$ cat config.mk
export PLATFORM = asap7
export DESIGN_NAME = lsu_mem_stage_flat
export DESIGN_NICKNAME = d
export VERILOG_FILES = /design/src/rtl/lsu_mem_stage_if.sv /design/src/rtl/lsu_mem_stage.sv /design/src/flat_wrapper.sv
export SDC_FILE = /design/constraint.sdc
export NUM_CORES = 1
export LEC_CHECK = 0
export BUFFER_PORTS_ARGS = -buffer_cell BUFx2_ASAP7_75t_R
export CAP_MARGIN = 20
export CORE_MARGIN = 3
export CORE_UTILIZATION = 45
export CORNER = BC
export CTS_CLUSTER_DIAMETER = 10
export DETAILED_ROUTE_END_ITERATION = 6
export PLACE_DENSITY = 0.71
export SETUP_SLACK_MARGIN = 5.0
export SKIP_CTS_REPAIR_TIMING = 1
export SLEW_MARGIN = 25
export SYNTH_ARGS = -nofsm -noshare
export SYNTH_HDL_FRONTEND = slang
export SYNTH_SLANG_ARGS = --single-unit
export TNS_END_PERCENT = 10
$ cat constraint.sdc
# times in ps, capacitances in fF
create_clock -name clk -period 245 [get_ports clk]
set_input_delay 24.5 -clock clk [delete_from_list [all_inputs] [get_ports clk]]
set_output_delay 24.5 -clock clk [all_outputs]
set_load 2 [all_outputs]
$ cat src/rtl/lsu_mem_stage_if.sv
// Data-memory request/response bus between the load/store unit and memory.
// The LSU drives the request side; memory answers with a response strobe.
interface lsu_mem_stage_if #(
    parameter int ADDR_W = 64,
    parameter int DATA_W = 64
);
    logic              mem_req_valid;
    logic              mem_req_ready;
    logic [ADDR_W-1:0] mem_addr;
    logic              mem_wen;
    logic [DATA_W-1:0] mem_wdata;
    logic [7:0]        mem_wmask;
    logic              mem_resp_valid;
    logic [DATA_W-1:0] mem_rdata;

    modport master (
        output mem_req_valid, mem_addr, mem_wen, mem_wdata, mem_wmask,
        input  mem_req_ready, mem_resp_valid, mem_rdata
    );

    modport slave (
        input  mem_req_valid, mem_addr, mem_wen, mem_wdata, mem_wmask,
        output mem_req_ready, mem_resp_valid, mem_rdata
    );
endinterface

$ cat src/rtl/lsu_mem_stage.sv
// Memory-stage load/store unit: one transaction at a time, load alignment
// and extension, store lane replication and byte masks, fault detection.
module lsu_mem_stage #(
    parameter int ADDR_W = 64,
    parameter int DATA_W = 64
) (
    input  logic                 clk,
    input  logic                 rst,
    input  logic                 ex_valid,
    input  logic                 ex_re,
    input  logic                 ex_we,
    input  logic [2:0]           ex_funct3,
    input  logic [ADDR_W-1:0]    ex_addr,
    input  logic [DATA_W-1:0]    ex_wdata,
    lsu_mem_stage_if.master      mem,
    output logic                 lsu_busy,
    output logic                 lsu_done,
    output logic [DATA_W-1:0]    lsu_rdata,
    output logic                 lsu_fault
);
    typedef enum logic [1:0] {IDLE, REQ, WAIT, DONE} state_t;

    state_t            state_q, state_d;
    logic [ADDR_W-1:0] addr_q, addr_d;
    logic [2:0]        offs_q, offs_d;
    logic [2:0]        funct3_q, funct3_d;
    logic              wen_q, wen_d;
    logic [DATA_W-1:0] wdata_q, wdata_d;
    logic [7:0]        wmask_q, wmask_d;
    logic              req_valid_q, req_valid_d;
    logic              done_q, done_d;
    logic              fault_q, fault_d;
    logic [DATA_W-1:0] rdata_q, rdata_d;

    logic              accept;
    logic              acc_fault;
    logic [DATA_W-1:0] st_data;
    logic [7:0]        st_mask;
    logic [DATA_W-1:0] lane;
    logic [DATA_W-1:0] ld_data;

    // Decode the presented op: alignment/legality check and store lane layout.
    always_comb begin
        accept    = ex_valid && (ex_re || ex_we);
        acc_fault = 1'b0;
        st_data   = ex_wdata;
        st_mask   = 8'hFF;
        case (ex_funct3[1:0])
            2'b00: begin
                st_data = {8{ex_wdata[7:0]}};
                st_mask = 8'h01 << ex_addr[2:0];
            end
            2'b01: begin
                acc_fault = ex_addr[0];
                st_data   = {4{ex_wdata[15:0]}};
                st_mask   = 8'h03 << ex_addr[2:0];
            end
            2'b10: begin
                acc_fault = (ex_addr[1:0] != 2'b00);
                st_data   = {2{ex_wdata[31:0]}};
                st_mask   = 8'h0F << ex_addr[2:0];
            end
            default: begin
                acc_fault = (ex_addr[2:0] != 3'b000);
                st_data   = ex_wdata;
                st_mask   = 8'hFF;
            end
        endcase
        if (ex_we && ex_funct3[2]) begin
            acc_fault = 1'b1;
        end
        if (!ex_we && (ex_funct3 == 3'b111)) begin
            acc_fault = 1'b1;
        end
    end

    // Shift the returned doubleword down to the addressed byte and extend it.
    always_comb begin
        lane = mem.mem_rdata >> {offs_q, 3'b000};
        case (funct3_q)
            3'b000:  ld_data = {{56{lane[7]}}, lane[7:0]};
            3'b001:  ld_data = {{48{lane[15]}}, lane[15:0]};
            3'b010:  ld_data = {{32{lane[31]}}, lane[31:0]};
            3'b100:  ld_data = {56'd0, lane[7:0]};
            3'b101:  ld_data = {48'd0, lane[15:0]};
            3'b110:  ld_data = {32'd0, lane[31:0]};
            default: ld_data = lane;
        endcase
    end

    // Next-state logic for the IDLE/REQ/WAIT/DONE sequencer and its outputs.
    always_comb begin
        state_d     = state_q;
        addr_d      = addr_q;
        offs_d      = offs_q;
        funct3_d    = funct3_q;
        wen_d       = wen_q;
        wdata_d     = wdata_q;
        wmask_d     = wmask_q;
        req_valid_d = req_valid_q;
        done_d      = 1'b0;
        fault_d     = fault_q;
        rdata_d     = rdata_q;
        case (state_q)
            IDLE: begin
                if (accept) begin
                    addr_d   = {ex_addr[ADDR_W-1:3], 3'b000};
                    offs_d   = ex_addr[2:0];
                    funct3_d = ex_funct3;
                    wen_d    = ex_we;
                    wdata_d  = st_data;
                    wmask_d  = (ex_we && !acc_fault) ? st_mask : 8'h00;
                    rdata_d  = '0;
                    fault_d  = acc_fault;
                    if (acc_fault) begin
                        state_d = DONE;
                        done_d  = 1'b1;
                    end else begin
                        state_d     = REQ;
                        req_valid_d = 1'b1;
                    end
                end
            end
            REQ: begin
                if (mem.mem_req_ready) begin
                    state_d     = WAIT;
                    req_valid_d = 1'b0;
                end
            end
            WAIT: begin
                if (mem.mem_resp_valid) begin
                    if (!wen_q) begin
                        rdata_d = ld_data;
                    end
                    state_d = DONE;
                    done_d  = 1'b1;
                end
            end
            default: begin
                state_d = IDLE;
            end
        endcase
    end

    // State and registered outputs; reset abandons any transaction in flight.
    always_ff @(posedge clk) begin
        if (rst) begin
            state_q     <= IDLE;
            addr_q      <= '0;
            offs_q      <= '0;
            funct3_q    <= '0;
            wen_q       <= 1'b0;
            wdata_q     <= '0;
            wmask_q     <= '0;
            req_valid_q <= 1'b0;
            done_q      <= 1'b0;
            fault_q     <= 1'b0;
            rdata_q     <= '0;
        end else begin
            state_q     <= state_d;
            addr_q      <= addr_d;
            offs_q      <= offs_d;
            funct3_q    <= funct3_d;
            wen_q       <= wen_d;
            wdata_q     <= wdata_d;
            wmask_q     <= wmask_d;
            req_valid_q <= req_valid_d;
            done_q      <= done_d;
            fault_q     <= fault_d;
            rdata_q     <= rdata_d;
        end
    end

    assign mem.mem_req_valid = req_valid_q;
    assign mem.mem_addr      = addr_q;
    assign mem.mem_wen       = wen_q;
    assign mem.mem_wdata     = wdata_q;
    assign mem.mem_wmask     = wmask_q;
    assign lsu_busy          = (state_q != IDLE);
    assign lsu_done          = done_q;
    assign lsu_rdata         = rdata_q;
    assign lsu_fault         = fault_q;
endmodule
$ cat src/flat_wrapper.sv
// flat-port wrapper written by rule: the top's interface ports become plain ports
module lsu_mem_stage_flat 
#(
    parameter int ADDR_W = 64,
    parameter int DATA_W = 64
)
  (clk, rst, ex_valid, ex_re, ex_we, ex_funct3, ex_addr, ex_wdata, lsu_busy, lsu_done, lsu_rdata, lsu_fault, mem_mem_req_valid, mem_mem_addr, mem_mem_wen, mem_mem_wdata, mem_mem_wmask, mem_mem_req_ready, mem_mem_resp_valid, mem_mem_rdata);
  lsu_mem_stage_if #(.ADDR_W(ADDR_W), .DATA_W(DATA_W)) mem_i ();
  input  logic clk;
  input  logic rst;
  input  logic ex_valid;
  input  logic ex_re;
  input  logic ex_we;
  input  logic [2:0] ex_funct3;
  input  logic [ADDR_W-1:0] ex_addr;
  input  logic [DATA_W-1:0] ex_wdata;
  output logic lsu_busy;
  output logic lsu_done;
  output logic [DATA_W-1:0] lsu_rdata;
  output logic lsu_fault;
  output wire logic [$bits(mem_i.mem_req_valid)-1:0] mem_mem_req_valid;
  output wire logic [$bits(mem_i.mem_addr)-1:0] mem_mem_addr;
  output wire logic [$bits(mem_i.mem_wen)-1:0] mem_mem_wen;
  output wire logic [$bits(mem_i.mem_wdata)-1:0] mem_mem_wdata;
  output wire logic [$bits(mem_i.mem_wmask)-1:0] mem_mem_wmask;
  input wire logic [$bits(mem_i.mem_req_ready)-1:0] mem_mem_req_ready;
  input wire logic [$bits(mem_i.mem_resp_valid)-1:0] mem_mem_resp_valid;
  input wire logic [$bits(mem_i.mem_rdata)-1:0] mem_mem_rdata;
  assign mem_mem_req_valid = mem_i.mem_req_valid;
  assign mem_mem_addr = mem_i.mem_addr;
  assign mem_mem_wen = mem_i.mem_wen;
  assign mem_mem_wdata = mem_i.mem_wdata;
  assign mem_mem_wmask = mem_i.mem_wmask;
  assign mem_i.mem_req_ready = mem_mem_req_ready;
  assign mem_i.mem_resp_valid = mem_mem_resp_valid;
  assign mem_i.mem_rdata = mem_mem_rdata;
  lsu_mem_stage #(.ADDR_W(ADDR_W), .DATA_W(DATA_W)) u_core (.clk(clk), .rst(rst), .ex_valid(ex_valid), .ex_re(ex_re), .ex_we(ex_we), .ex_funct3(ex_funct3), .ex_addr(ex_addr), .ex_wdata(ex_wdata), .mem(mem_i), .lsu_busy(lsu_busy), .lsu_done(lsu_done), .lsu_rdata(lsu_rdata), .lsu_fault(lsu_fault));
endmodule
$ cat asap7_excerpts/config.mk
# From asap7/config.mk (excerpt)
# The design's config.mk overrides what is set with ?=.
export DONT_USE_CELLS          = *x1p*_ASAP7* *xp*_ASAP7*
export DONT_USE_CELLS          += SDF* ICG*
export PLACE_DENSITY ?= 0.60
export MIN_ROUTING_LAYER       ?= M2
export MIN_CLK_ROUTING_LAYER   ?= M4
export MAX_ROUTING_LAYER       ?= M7
$ cat asap7_excerpts/tech.lef
# From asap7/lef/asap7_tech_1x_201209.lef (excerpt)
LAYER M1
  TYPE ROUTING ;
  DIRECTION VERTICAL ;
  PITCH 0.036 ;
  WIDTH 0.018 ;
END M1
LAYER M2
  TYPE ROUTING ;
  DIRECTION HORIZONTAL ;
  WIDTH 0.018 ;
  PITCH 0.045 0.036 ;
END M2
LAYER M3
  TYPE ROUTING ;
  DIRECTION VERTICAL ;
  PITCH 0.036 ;
  WIDTH 0.018 ;
END M3
LAYER M4
  TYPE ROUTING ;
  DIRECTION HORIZONTAL ;
  PITCH 0.048 ;
  WIDTH 0.024 ;
END M4
LAYER M5
  TYPE ROUTING ;
  DIRECTION VERTICAL ;
  PITCH 0.048 ;
  WIDTH 0.024 ;
END M5
LAYER M6
  TYPE ROUTING ;
  DIRECTION HORIZONTAL ;
  PITCH 0.064 ;
  WIDTH 0.032 ;
END M6
LAYER M7
  TYPE ROUTING ;
  DIRECTION VERTICAL ;
  PITCH 0.064 ;
  WIDTH 0.032 ;
  TYPE ROUTING ;
  DIRECTION VERTICAL ;
END M7
# From asap7/lef/asap7sc7p5t_28_R_1x_220121a.lef (excerpt)
SITE asap7sc7p5t
  CLASS CORE ;
  SIZE 0.054 BY 0.270 ;
END asap7sc7p5t
$ cat asap7_excerpts/setRC.tcl
# From asap7/setRC.tcl (excerpt)
# kohm/um and fF/um, for estimates until the routed wires are extracted.
set_layer_rc -layer M2 -resistance 4.62311E-02 -capacitance 1.84542E-01
set_layer_rc -layer M3 -resistance 3.63251E-02 -capacitance 1.53955E-01
set_layer_rc -layer M4 -resistance 2.03083E-02 -capacitance 1.89434E-01
set_layer_rc -layer M5 -resistance 1.93005E-02 -capacitance 1.71593E-01
set_layer_rc -layer M6 -resistance 1.18619E-02 -capacitance 1.76146E-01
set_layer_rc -layer M7 -resistance 1.25311E-02 -capacitance 1.47030E-01
set_wire_rc -signal -resistance 3.23151E-02 -capacitance 1.73323E-01
set_wire_rc -clock -resistance 5.13971E-02 -capacitance 1.44549E-01
$ cat asap7_excerpts/cells.lib
/* An excerpt, not the whole library; the values are those that the flow read. Cells: for some kinds
   of gate, the type with the most instances after synthesis. It also covers part of the worst setup
   path after layout. Some of that path's arcs have their delay table, with only the index points
   near the path's slews and loads. Of an arc's conditions, only those that set its delay on the
   path are kept. All files have the units and conditions of the first. Other cells, attributes and
   tables are omitted. */
/* asap7/lib/NLDM/asap7sc7p5t_AO_RVT_FF_nldm_211120.lib.gz */
library (asap7sc7p5t_AO_RVT_FF_nldm_211120) {
  delay_model : table_lookup;
  capacitive_load_unit (1,ff);
  leakage_power_unit : "1pW";
  time_unit : "1ps";
  voltage_unit : "1V";
  nom_temperature : 0;
  nom_voltage : 0.77;
  operating_conditions (PVT_0P77V_0C) {
    process : 1;
    temperature : 0;
    voltage : 0.77;
  }
  cell (AO21x1_ASAP7_75t_R) {
    area : 0.08748;
    leakage_power () {
      value : 82.0151;
    }
    pin (Y) {
      direction : output;
      function : "(A1 * A2) + (B)";
    }
    pin (A1) {
      direction : input;
      capacitance : 0.620008;
    }
    pin (A2) {
      direction : input;
      capacitance : 0.634173;
    }
    pin (B) {
      direction : input;
      capacitance : 0.634463;
    }
  }
}
/* asap7/lib/NLDM/asap7sc7p5t_INVBUF_RVT_FF_nldm_220122.lib.gz */
library (asap7sc7p5t_INVBUF_RVT_FF_nldm_211120) {
  lu_table_template (delay_template_7x7_x1) {
    variable_1 : input_net_transition;
    variable_2 : total_output_net_capacitance;
  }
  cell (BUFx24_ASAP7_75t_R) {
    area : 0.4374;
    pin (Y) {
      direction : output;
      function : "A";
      timing () {
        related_pin : "A";
        timing_sense : positive_unate;
        timing_type : combinational;
        cell_fall (delay_template_7x7_x1) {
          index_1 ("10, 20, 40");
          index_2 ("46.08, 92.16");
          values ( \
            "26.3266, 33.5742", \
            "29.6399, 36.8843", \
            "35.6936, 42.9291" \
          );
        }
      }
    }
    pin (A) {
      direction : input;
      capacitance : 2.60735;
    }
  }
  cell (BUFx2_ASAP7_75t_R) {
    area : 0.0729;
    leakage_power () {
      value : 86.9786;
    }
    pin (Y) {
      direction : output;
      function : "A";
      timing () {
        related_pin : "A";
        timing_sense : positive_unate;
        timing_type : combinational;
        cell_fall (delay_template_7x7_x1) {
          index_1 ("10, 20");
          index_2 ("1.44, 2.88, 5.76");
          values ( \
            "15.033, 17.2451, 21.0313", \
            "18.1586, 20.3794, 24.1683" \
          );
        }
      }
    }
    pin (A) {
      direction : input;
      capacitance : 0.577042;
    }
  }
  cell (INVx1_ASAP7_75t_R) {
    area : 0.04374;
    leakage_power () {
      value : 32.6162;
    }
    pin (Y) {
      direction : output;
      function : "!A";
    }
    pin (A) {
      direction : input;
      capacitance : 0.683716;
    }
  }
}
/* asap7/lib/NLDM/asap7sc7p5t_OA_RVT_FF_nldm_211120.lib.gz */
library (asap7sc7p5t_OA_RVT_FF_nldm_211120) {
  lu_table_template (delay_template_7x7_x1) {
    variable_1 : input_net_transition;
    variable_2 : total_output_net_capacitance;
  }
  cell (OA211x2_ASAP7_75t_R) {
    area : 0.11664;
    leakage_power () {
      value : 109.87;
    }
    pin (Y) {
      direction : output;
      function : "(A1 * B * C) + (A2 * B * C)";
      timing () {
        related_pin : "A2";
        timing_sense : positive_unate;
        timing_type : combinational;
        cell_fall (delay_template_7x7_x1) {
          index_1 ("160, 320");
          index_2 ("1.44, 2.88, 5.76");
          values ( \
            "52.8442, 56.0481, 61.1071", \
            "70.808, 74.3536, 79.8881" \
          );
        }
      }
      timing () {
        related_pin : "C";
        timing_sense : positive_unate;
        timing_type : combinational;
        when : "(A1 * !A2 * B)";
        cell_rise (delay_template_7x7_x1) {
          index_1 ("10, 20, 40");
          index_2 ("11.52, 23.04");
          values ( \
            "36.9499, 52.4882", \
            "38.2883, 53.8233", \
            "40.579, 56.1296" \
          );
        }
      }
    }
    pin (A1) {
      direction : input;
      capacitance : 0.541166;
    }
    pin (A2) {
      direction : input;
      capacitance : 0.570419;
    }
    pin (B) {
      direction : input;
      capacitance : 0.437017;
    }
    pin (C) {
      direction : input;
      capacitance : 0.447261;
    }
  }
}
/* asap7/lib/NLDM/asap7sc7p5t_SIMPLE_RVT_FF_nldm_211120.lib.gz */
library (asap7sc7p5t_SIMPLE_RVT_FF_nldm_250407) {
  lu_table_template (delay_template_7x7) {
    variable_1 : input_net_transition;
    variable_2 : total_output_net_capacitance;
  }
  cell (NAND2x2_ASAP7_75t_R) {
    area : 0.1458;
    pin (Y) {
      direction : output;
      function : "(!A) + (!B)";
      timing () {
        related_pin : "B";
        timing_sense : negative_unate;
        timing_type : combinational;
        cell_fall (delay_template_7x7) {
          index_1 ("20, 40, 80");
          index_2 ("2.88, 5.76");
          values ( \
            "10.1078, 13.9841", \
            "12.4305, 17.5801", \
            "14.888, 21.7986" \
          );
        }
      }
    }
    pin (A) {
      direction : input;
      capacitance : 2.09909;
    }
    pin (B) {
      direction : input;
      capacitance : 2.22176;
    }
  }
}
/* asap7/lib/NLDM/asap7sc7p5t_SEQ_RVT_FF_nldm_220123.lib */
library (asap7sc7p5t_SEQ_RVT_FF_nldm_220123) {
  lu_table_template (delay_template_7x7) {
    variable_1 : input_net_transition;
    variable_2 : total_output_net_capacitance;
  }
  cell (DFFHQNx1_ASAP7_75t_R) {
    area : 0.2916;
    leakage_power () {
      value : 150.698;
    }
    pin (QN) {
      direction : output;
      function : "IQN";
      timing () {
        related_pin : "CLK";
        timing_sense : non_unate;
        timing_type : rising_edge;
        cell_rise (delay_template_7x7) {
          index_1 ("10, 20");
          index_2 ("0.72, 1.44, 2.88");
          values ( \
            "35.3278, 38.6193, 44.0722", \
            "37.8917, 41.225, 46.6707" \
          );
        }
      }
    }
    pin (CLK) {
      direction : input;
      capacitance : 0.52201;
    }
    pin (D) {
      direction : input;
      capacitance : 0.62135;
    }
    ff (IQN,IQNN) {
      clocked_on : "CLK";
      next_state : "!D";
    }
  }
}
# [Use of the excerpt's cells after synthesis]
[synth_cells_by_type] lib_cell="INVx1" count=281 area_um2=12.291
[synth_cells_by_type] lib_cell="DFFHQNx1" count=209 area_um2=60.944
[synth_cells_by_type] lib_cell="OA211x2" count=198 area_um2=23.095
[synth_cells_by_type] lib_cell="AO21x1" count=175 area_um2=15.309
[synth_cells_by_type] lib_cell="BUFx2" count=128 area_um2=9.331
[synth_cells_by_type] lib_cell="NAND2x2" count=1 area_um2=0.146
[synth_cells_by_type] lib_cell="other types (35)" count=528 area_um2=58.028
[synth_cells_by_type] lib_cell="total" count=1520 area_um2=179.144

# [Slew, load and delay along the final worst setup path]
# Extracted parasitics: loads include the wires, and delays are computed at the effective capacitance, not at the whole load.
[layout_launch] path_type="reg2reg" launch_clock_arrival_ps=72.9
[layout_path_arcs] lib_cell="DFFHQNx1" arc="CLK->QN" edges="rise->rise" input_wire_delay_ps=0.0 input_transition_ps=11.7 fanout=2 load_cap_fF=1.31 cell_delay_ps=38.4
[layout_path_arcs] lib_cell="OA211x2" arc="C->Y" edges="rise->rise" input_wire_delay_ps=0.1 input_transition_ps=16.3 fanout=12 load_cap_fF=12.85 cell_delay_ps=38.6
[layout_path_arcs] lib_cell="NAND2x2" arc="B->Y" edges="rise->fall" input_wire_delay_ps=1.9 input_transition_ps=45.7 fanout=3 load_cap_fF=4.71 cell_delay_ps=16.1
[layout_path_arcs] lib_cell="BUFx24" arc="A->Y" edges="fall->fall" input_wire_delay_ps=0.3 input_transition_ps=22.6 fanout=97 load_cap_fF=72.98 cell_delay_ps=24.4
[layout_path_arcs] lib_cell="OA211x2" arc="A2->Y" edges="fall->fall" input_wire_delay_ps=61.5 input_transition_ps=195.5 fanout=1 load_cap_fF=0.77 cell_delay_ps=55.3
[layout_path_arcs] lib_cell="BUFx2" arc="A->Y" edges="fall->fall" input_wire_delay_ps=0.1 input_transition_ps=13.6 fanout=1 load_cap_fF=0.77 cell_delay_ps=15.1
[layout_path_end] arrival_ps=324.7 required_time_ps=312.3 setup_slack_ps=-12.4

==> impl_metrics.tcl <==
set metrics [dict create \
    status "finished, violations left" \
    violations "setup timing" \
    gp_congestion 0.577 \
    critical_path_arrival_ps 325 \
    grt-ovfl-total 0 \
    most-common-layout-cells "BUFx2 (752), INVx1 (280), DFFHQNx1 (206), OA211x2 (198), AO21x1 (175)" \
    cts_sinks 209 \
    fin_cells 2358 \
    seqCellArea_sq_um 61.0 \
    start_kind "register" \
    cp-startpoint "u_core.state_q[0]" \
    tightest_slew_ps 223 \
    antenna_left 0 \
    fp.dieW_microns 26.0 \
    avgViaCountPerCell 7.44 \
    placed_cells 1970 \
    cts_max_path_buffers 3 \
    worstPathMaxFanout 97 \
    setup-tns-final_ps -352 \
    drt-initial-drc-count 413 \
    hold_ws_ps 1.46 \
    worst_ir_drop_vdd_mv 5.19 \
    yosys_warnings 1 \
    cap_viol_max_count 0 \
    num_io_pins 407 \
    fp.dieH_microns 26.0 \
    core_area_sq_um 393 \
    max-slew-margin-rel_pct 30.4 \
    final_nets 2397 \
    start_util_pct 45.6 \
    multi_input_area_sq_um 93.6 \
    grt_pass1_vias 13700 \
    drt_pass1_iterations 4 \
    htreeDepth 1 \
    max_freq_ghz 3.88 \
    cts-root-buf "BUFx4" \
    numCtsBuffers 26 \
    layout_setup_ws_ps -12.4 \
    row_count 73 \
    avgSynthCellArea_sq_um 0.118 \
    holdCritPathClass "input port to register" \
    period_needed_ps 257 \
    clk_latency_ps 74 \
    fp.dieArea_sq_um 674 \
    fin_util_pct 60.7 \
    grt_usage_pct 10.0 \
    grt_max_degree 98 \
    synth-seq-cells 209 \
    fillCellCount 1972 \
    required_ps 312 \
    drive_gt1_share_pct 55.7 \
    fin_crit_sh_pct 105 \
    place_ws_ps 14.2 \
    drc 0 \
    hp-start "mem_mem_rdata[60]" \
    grt_pass1_wl_mm 8.52 \
    postSynthCellCount 1520 \
    area_delta_synth_final_pct 33.0 \
    endpoint_kind "register" \
    synth.cell_area_sq_um 179 \
    layout_commonest_cell "BUFx2" \
    hold_viol_final 0 \
    drv_slew 0 \
    num_vias 17600 \
    cts.reportedPaths.clkPinSlew_ps 12 \
    r2r-start "u_core.state_q[0]" \
    crit_type "register to register" \
    fin_skew_ps 4.70 \
    fin_area_sq_um 238 \
    setup-violations-final 51 \
    ys.flop_type "DFFHQNx1" \
    diodes 0 \
    power.density_nw_per_um2 17600 \
    drt-total-wl_mm 6.55 \
    yosysSeqAreaShare_pct 34.0 \
    wl_per_cell_microns 2.78 \
    portBuffers 403 \
    placed_area_sq_um 207 \
    power.total_mw 4.19 \
    cts_tree "done" \
    ys_async_sr_fraction_pct 0 \
    leakage_nw 150 \
    dp_hpwl_mm 4.68 \
    ys_types 41 \
]
==> cell usage after synthesis, types with 3 or more instances <==
library cell,count,area (sq um)
AO221x1,30,4.37
BUFx2,128,9.33
AOI221x1,23,4.69
BUFx3,10,0.875
AO32x1,10,1.17
NOR2x1,26,2.27
OA211x2,198,23.1
AND3x1,18,1.57
AO222x2,5,0.875
NAND2x1,83,7.26
OAI21x1,4,0.467
AND2x2,58,5.07
AO22x1,4,0.525
AND2x4,3,0.437
INVx1,281,12.3
OR2x2,19,1.66
AO21x1,175,15.3
AOI21x1,16,1.87
BUFx12f,4,1.05
OR3x1,68,5.95
OA33x2,9,1.31
OA21x2,87,8.88
AOI22x1,8,1.17
AOI211x1,21,3.67
DFFHQNx1,209,60.9
BUFx6f,5,0.729
==> final cells by class <==
class / instances / share of cell area [%]
clock inverters: 1 / 0.0306
inverters: 284 / 5.26
clock buffers: 44 / 2.72
flip-flops and latches: 209 / 25.6
multi-input cells: 878 / 39.3
well taps: 146 / 1.79
repair buffers: 793 / 25.3
tie cells: 3 / 0.0551
==> power by group <==
group | switching, mW | leakage, nW | internal [mW]
Sequential | 0.0512 | 34.2 | 1.47
Combinational | 0.759 | 110 | 0.769
Clock | 0.480 | 5.49 | 0.655
==> final timing paths <==
check,end,slack (ps),cells after the start
max,u_core.mem.mem_addr[48],-12,5
min,u_core.lsu_rdata[60],1,5
max reg2reg,u_core.mem.mem_addr[48],-12,5
min reg2reg,u_core.mem.mem_wmask[0],36,1
==> critical path, stage by stage (launching register included) <==
cell and delay, ps:
DFFHQNx1 38, OA211x2 39, NAND2x2 16, BUFx24 24, OA211x2 55, BUFx2 15
==> logic make-up (layout without fill, tap and decap cells) <==
kind of cell / Yosys count / after routing / share of synthesized area [%]
buffers and inverters: 432 / 1122 / 13.7
other: 1 / 3 / 0.0244
and+or+nand+nor: 280 / 280 / 13.9
xor gates and xnor gates: 1 / 1 / 0.0895
DFF: 209 / 209 / 34.0
AOI/OAI and AO/OA: 597 / 597 / 38.2
==> flip-flops by register name, indices dropped and copies added (netlist names) <==
| signal | flops |
|---|---|
| u_core.funct3_q | 3 |
| u_core.lsu_done | 1 |
| u_core.lsu_fault | 1 |
| u_core.lsu_rdata | 64 |
| u_core.mem.mem_addr | 61 |
| u_core.mem.mem_req_valid | 1 |
| u_core.mem.mem_wdata | 64 |
| u_core.mem.mem_wen | 1 |
| u_core.mem.mem_wmask | 8 |
| u_core.offs_q | 3 |
| u_core.state_q | 2 |
==> metal layers <==
| metal | wire length [microns] | track usage [%] | vias to the layer above |
|---|---|---|---|
| M1 | - | - | 6585 |
| M2 | 2160 | 21.3 | 9086 |
| M3 | 2830 | 17.0 | 1540 |
| M4 | 1140 | 6.84 | 333 |
| M5 | 433 | 4.73 | 6 |
| M6 | 0 | 0 | 0 |
| M7 | 0 | 0 | - |
Power figures use the tool's default switching activity.
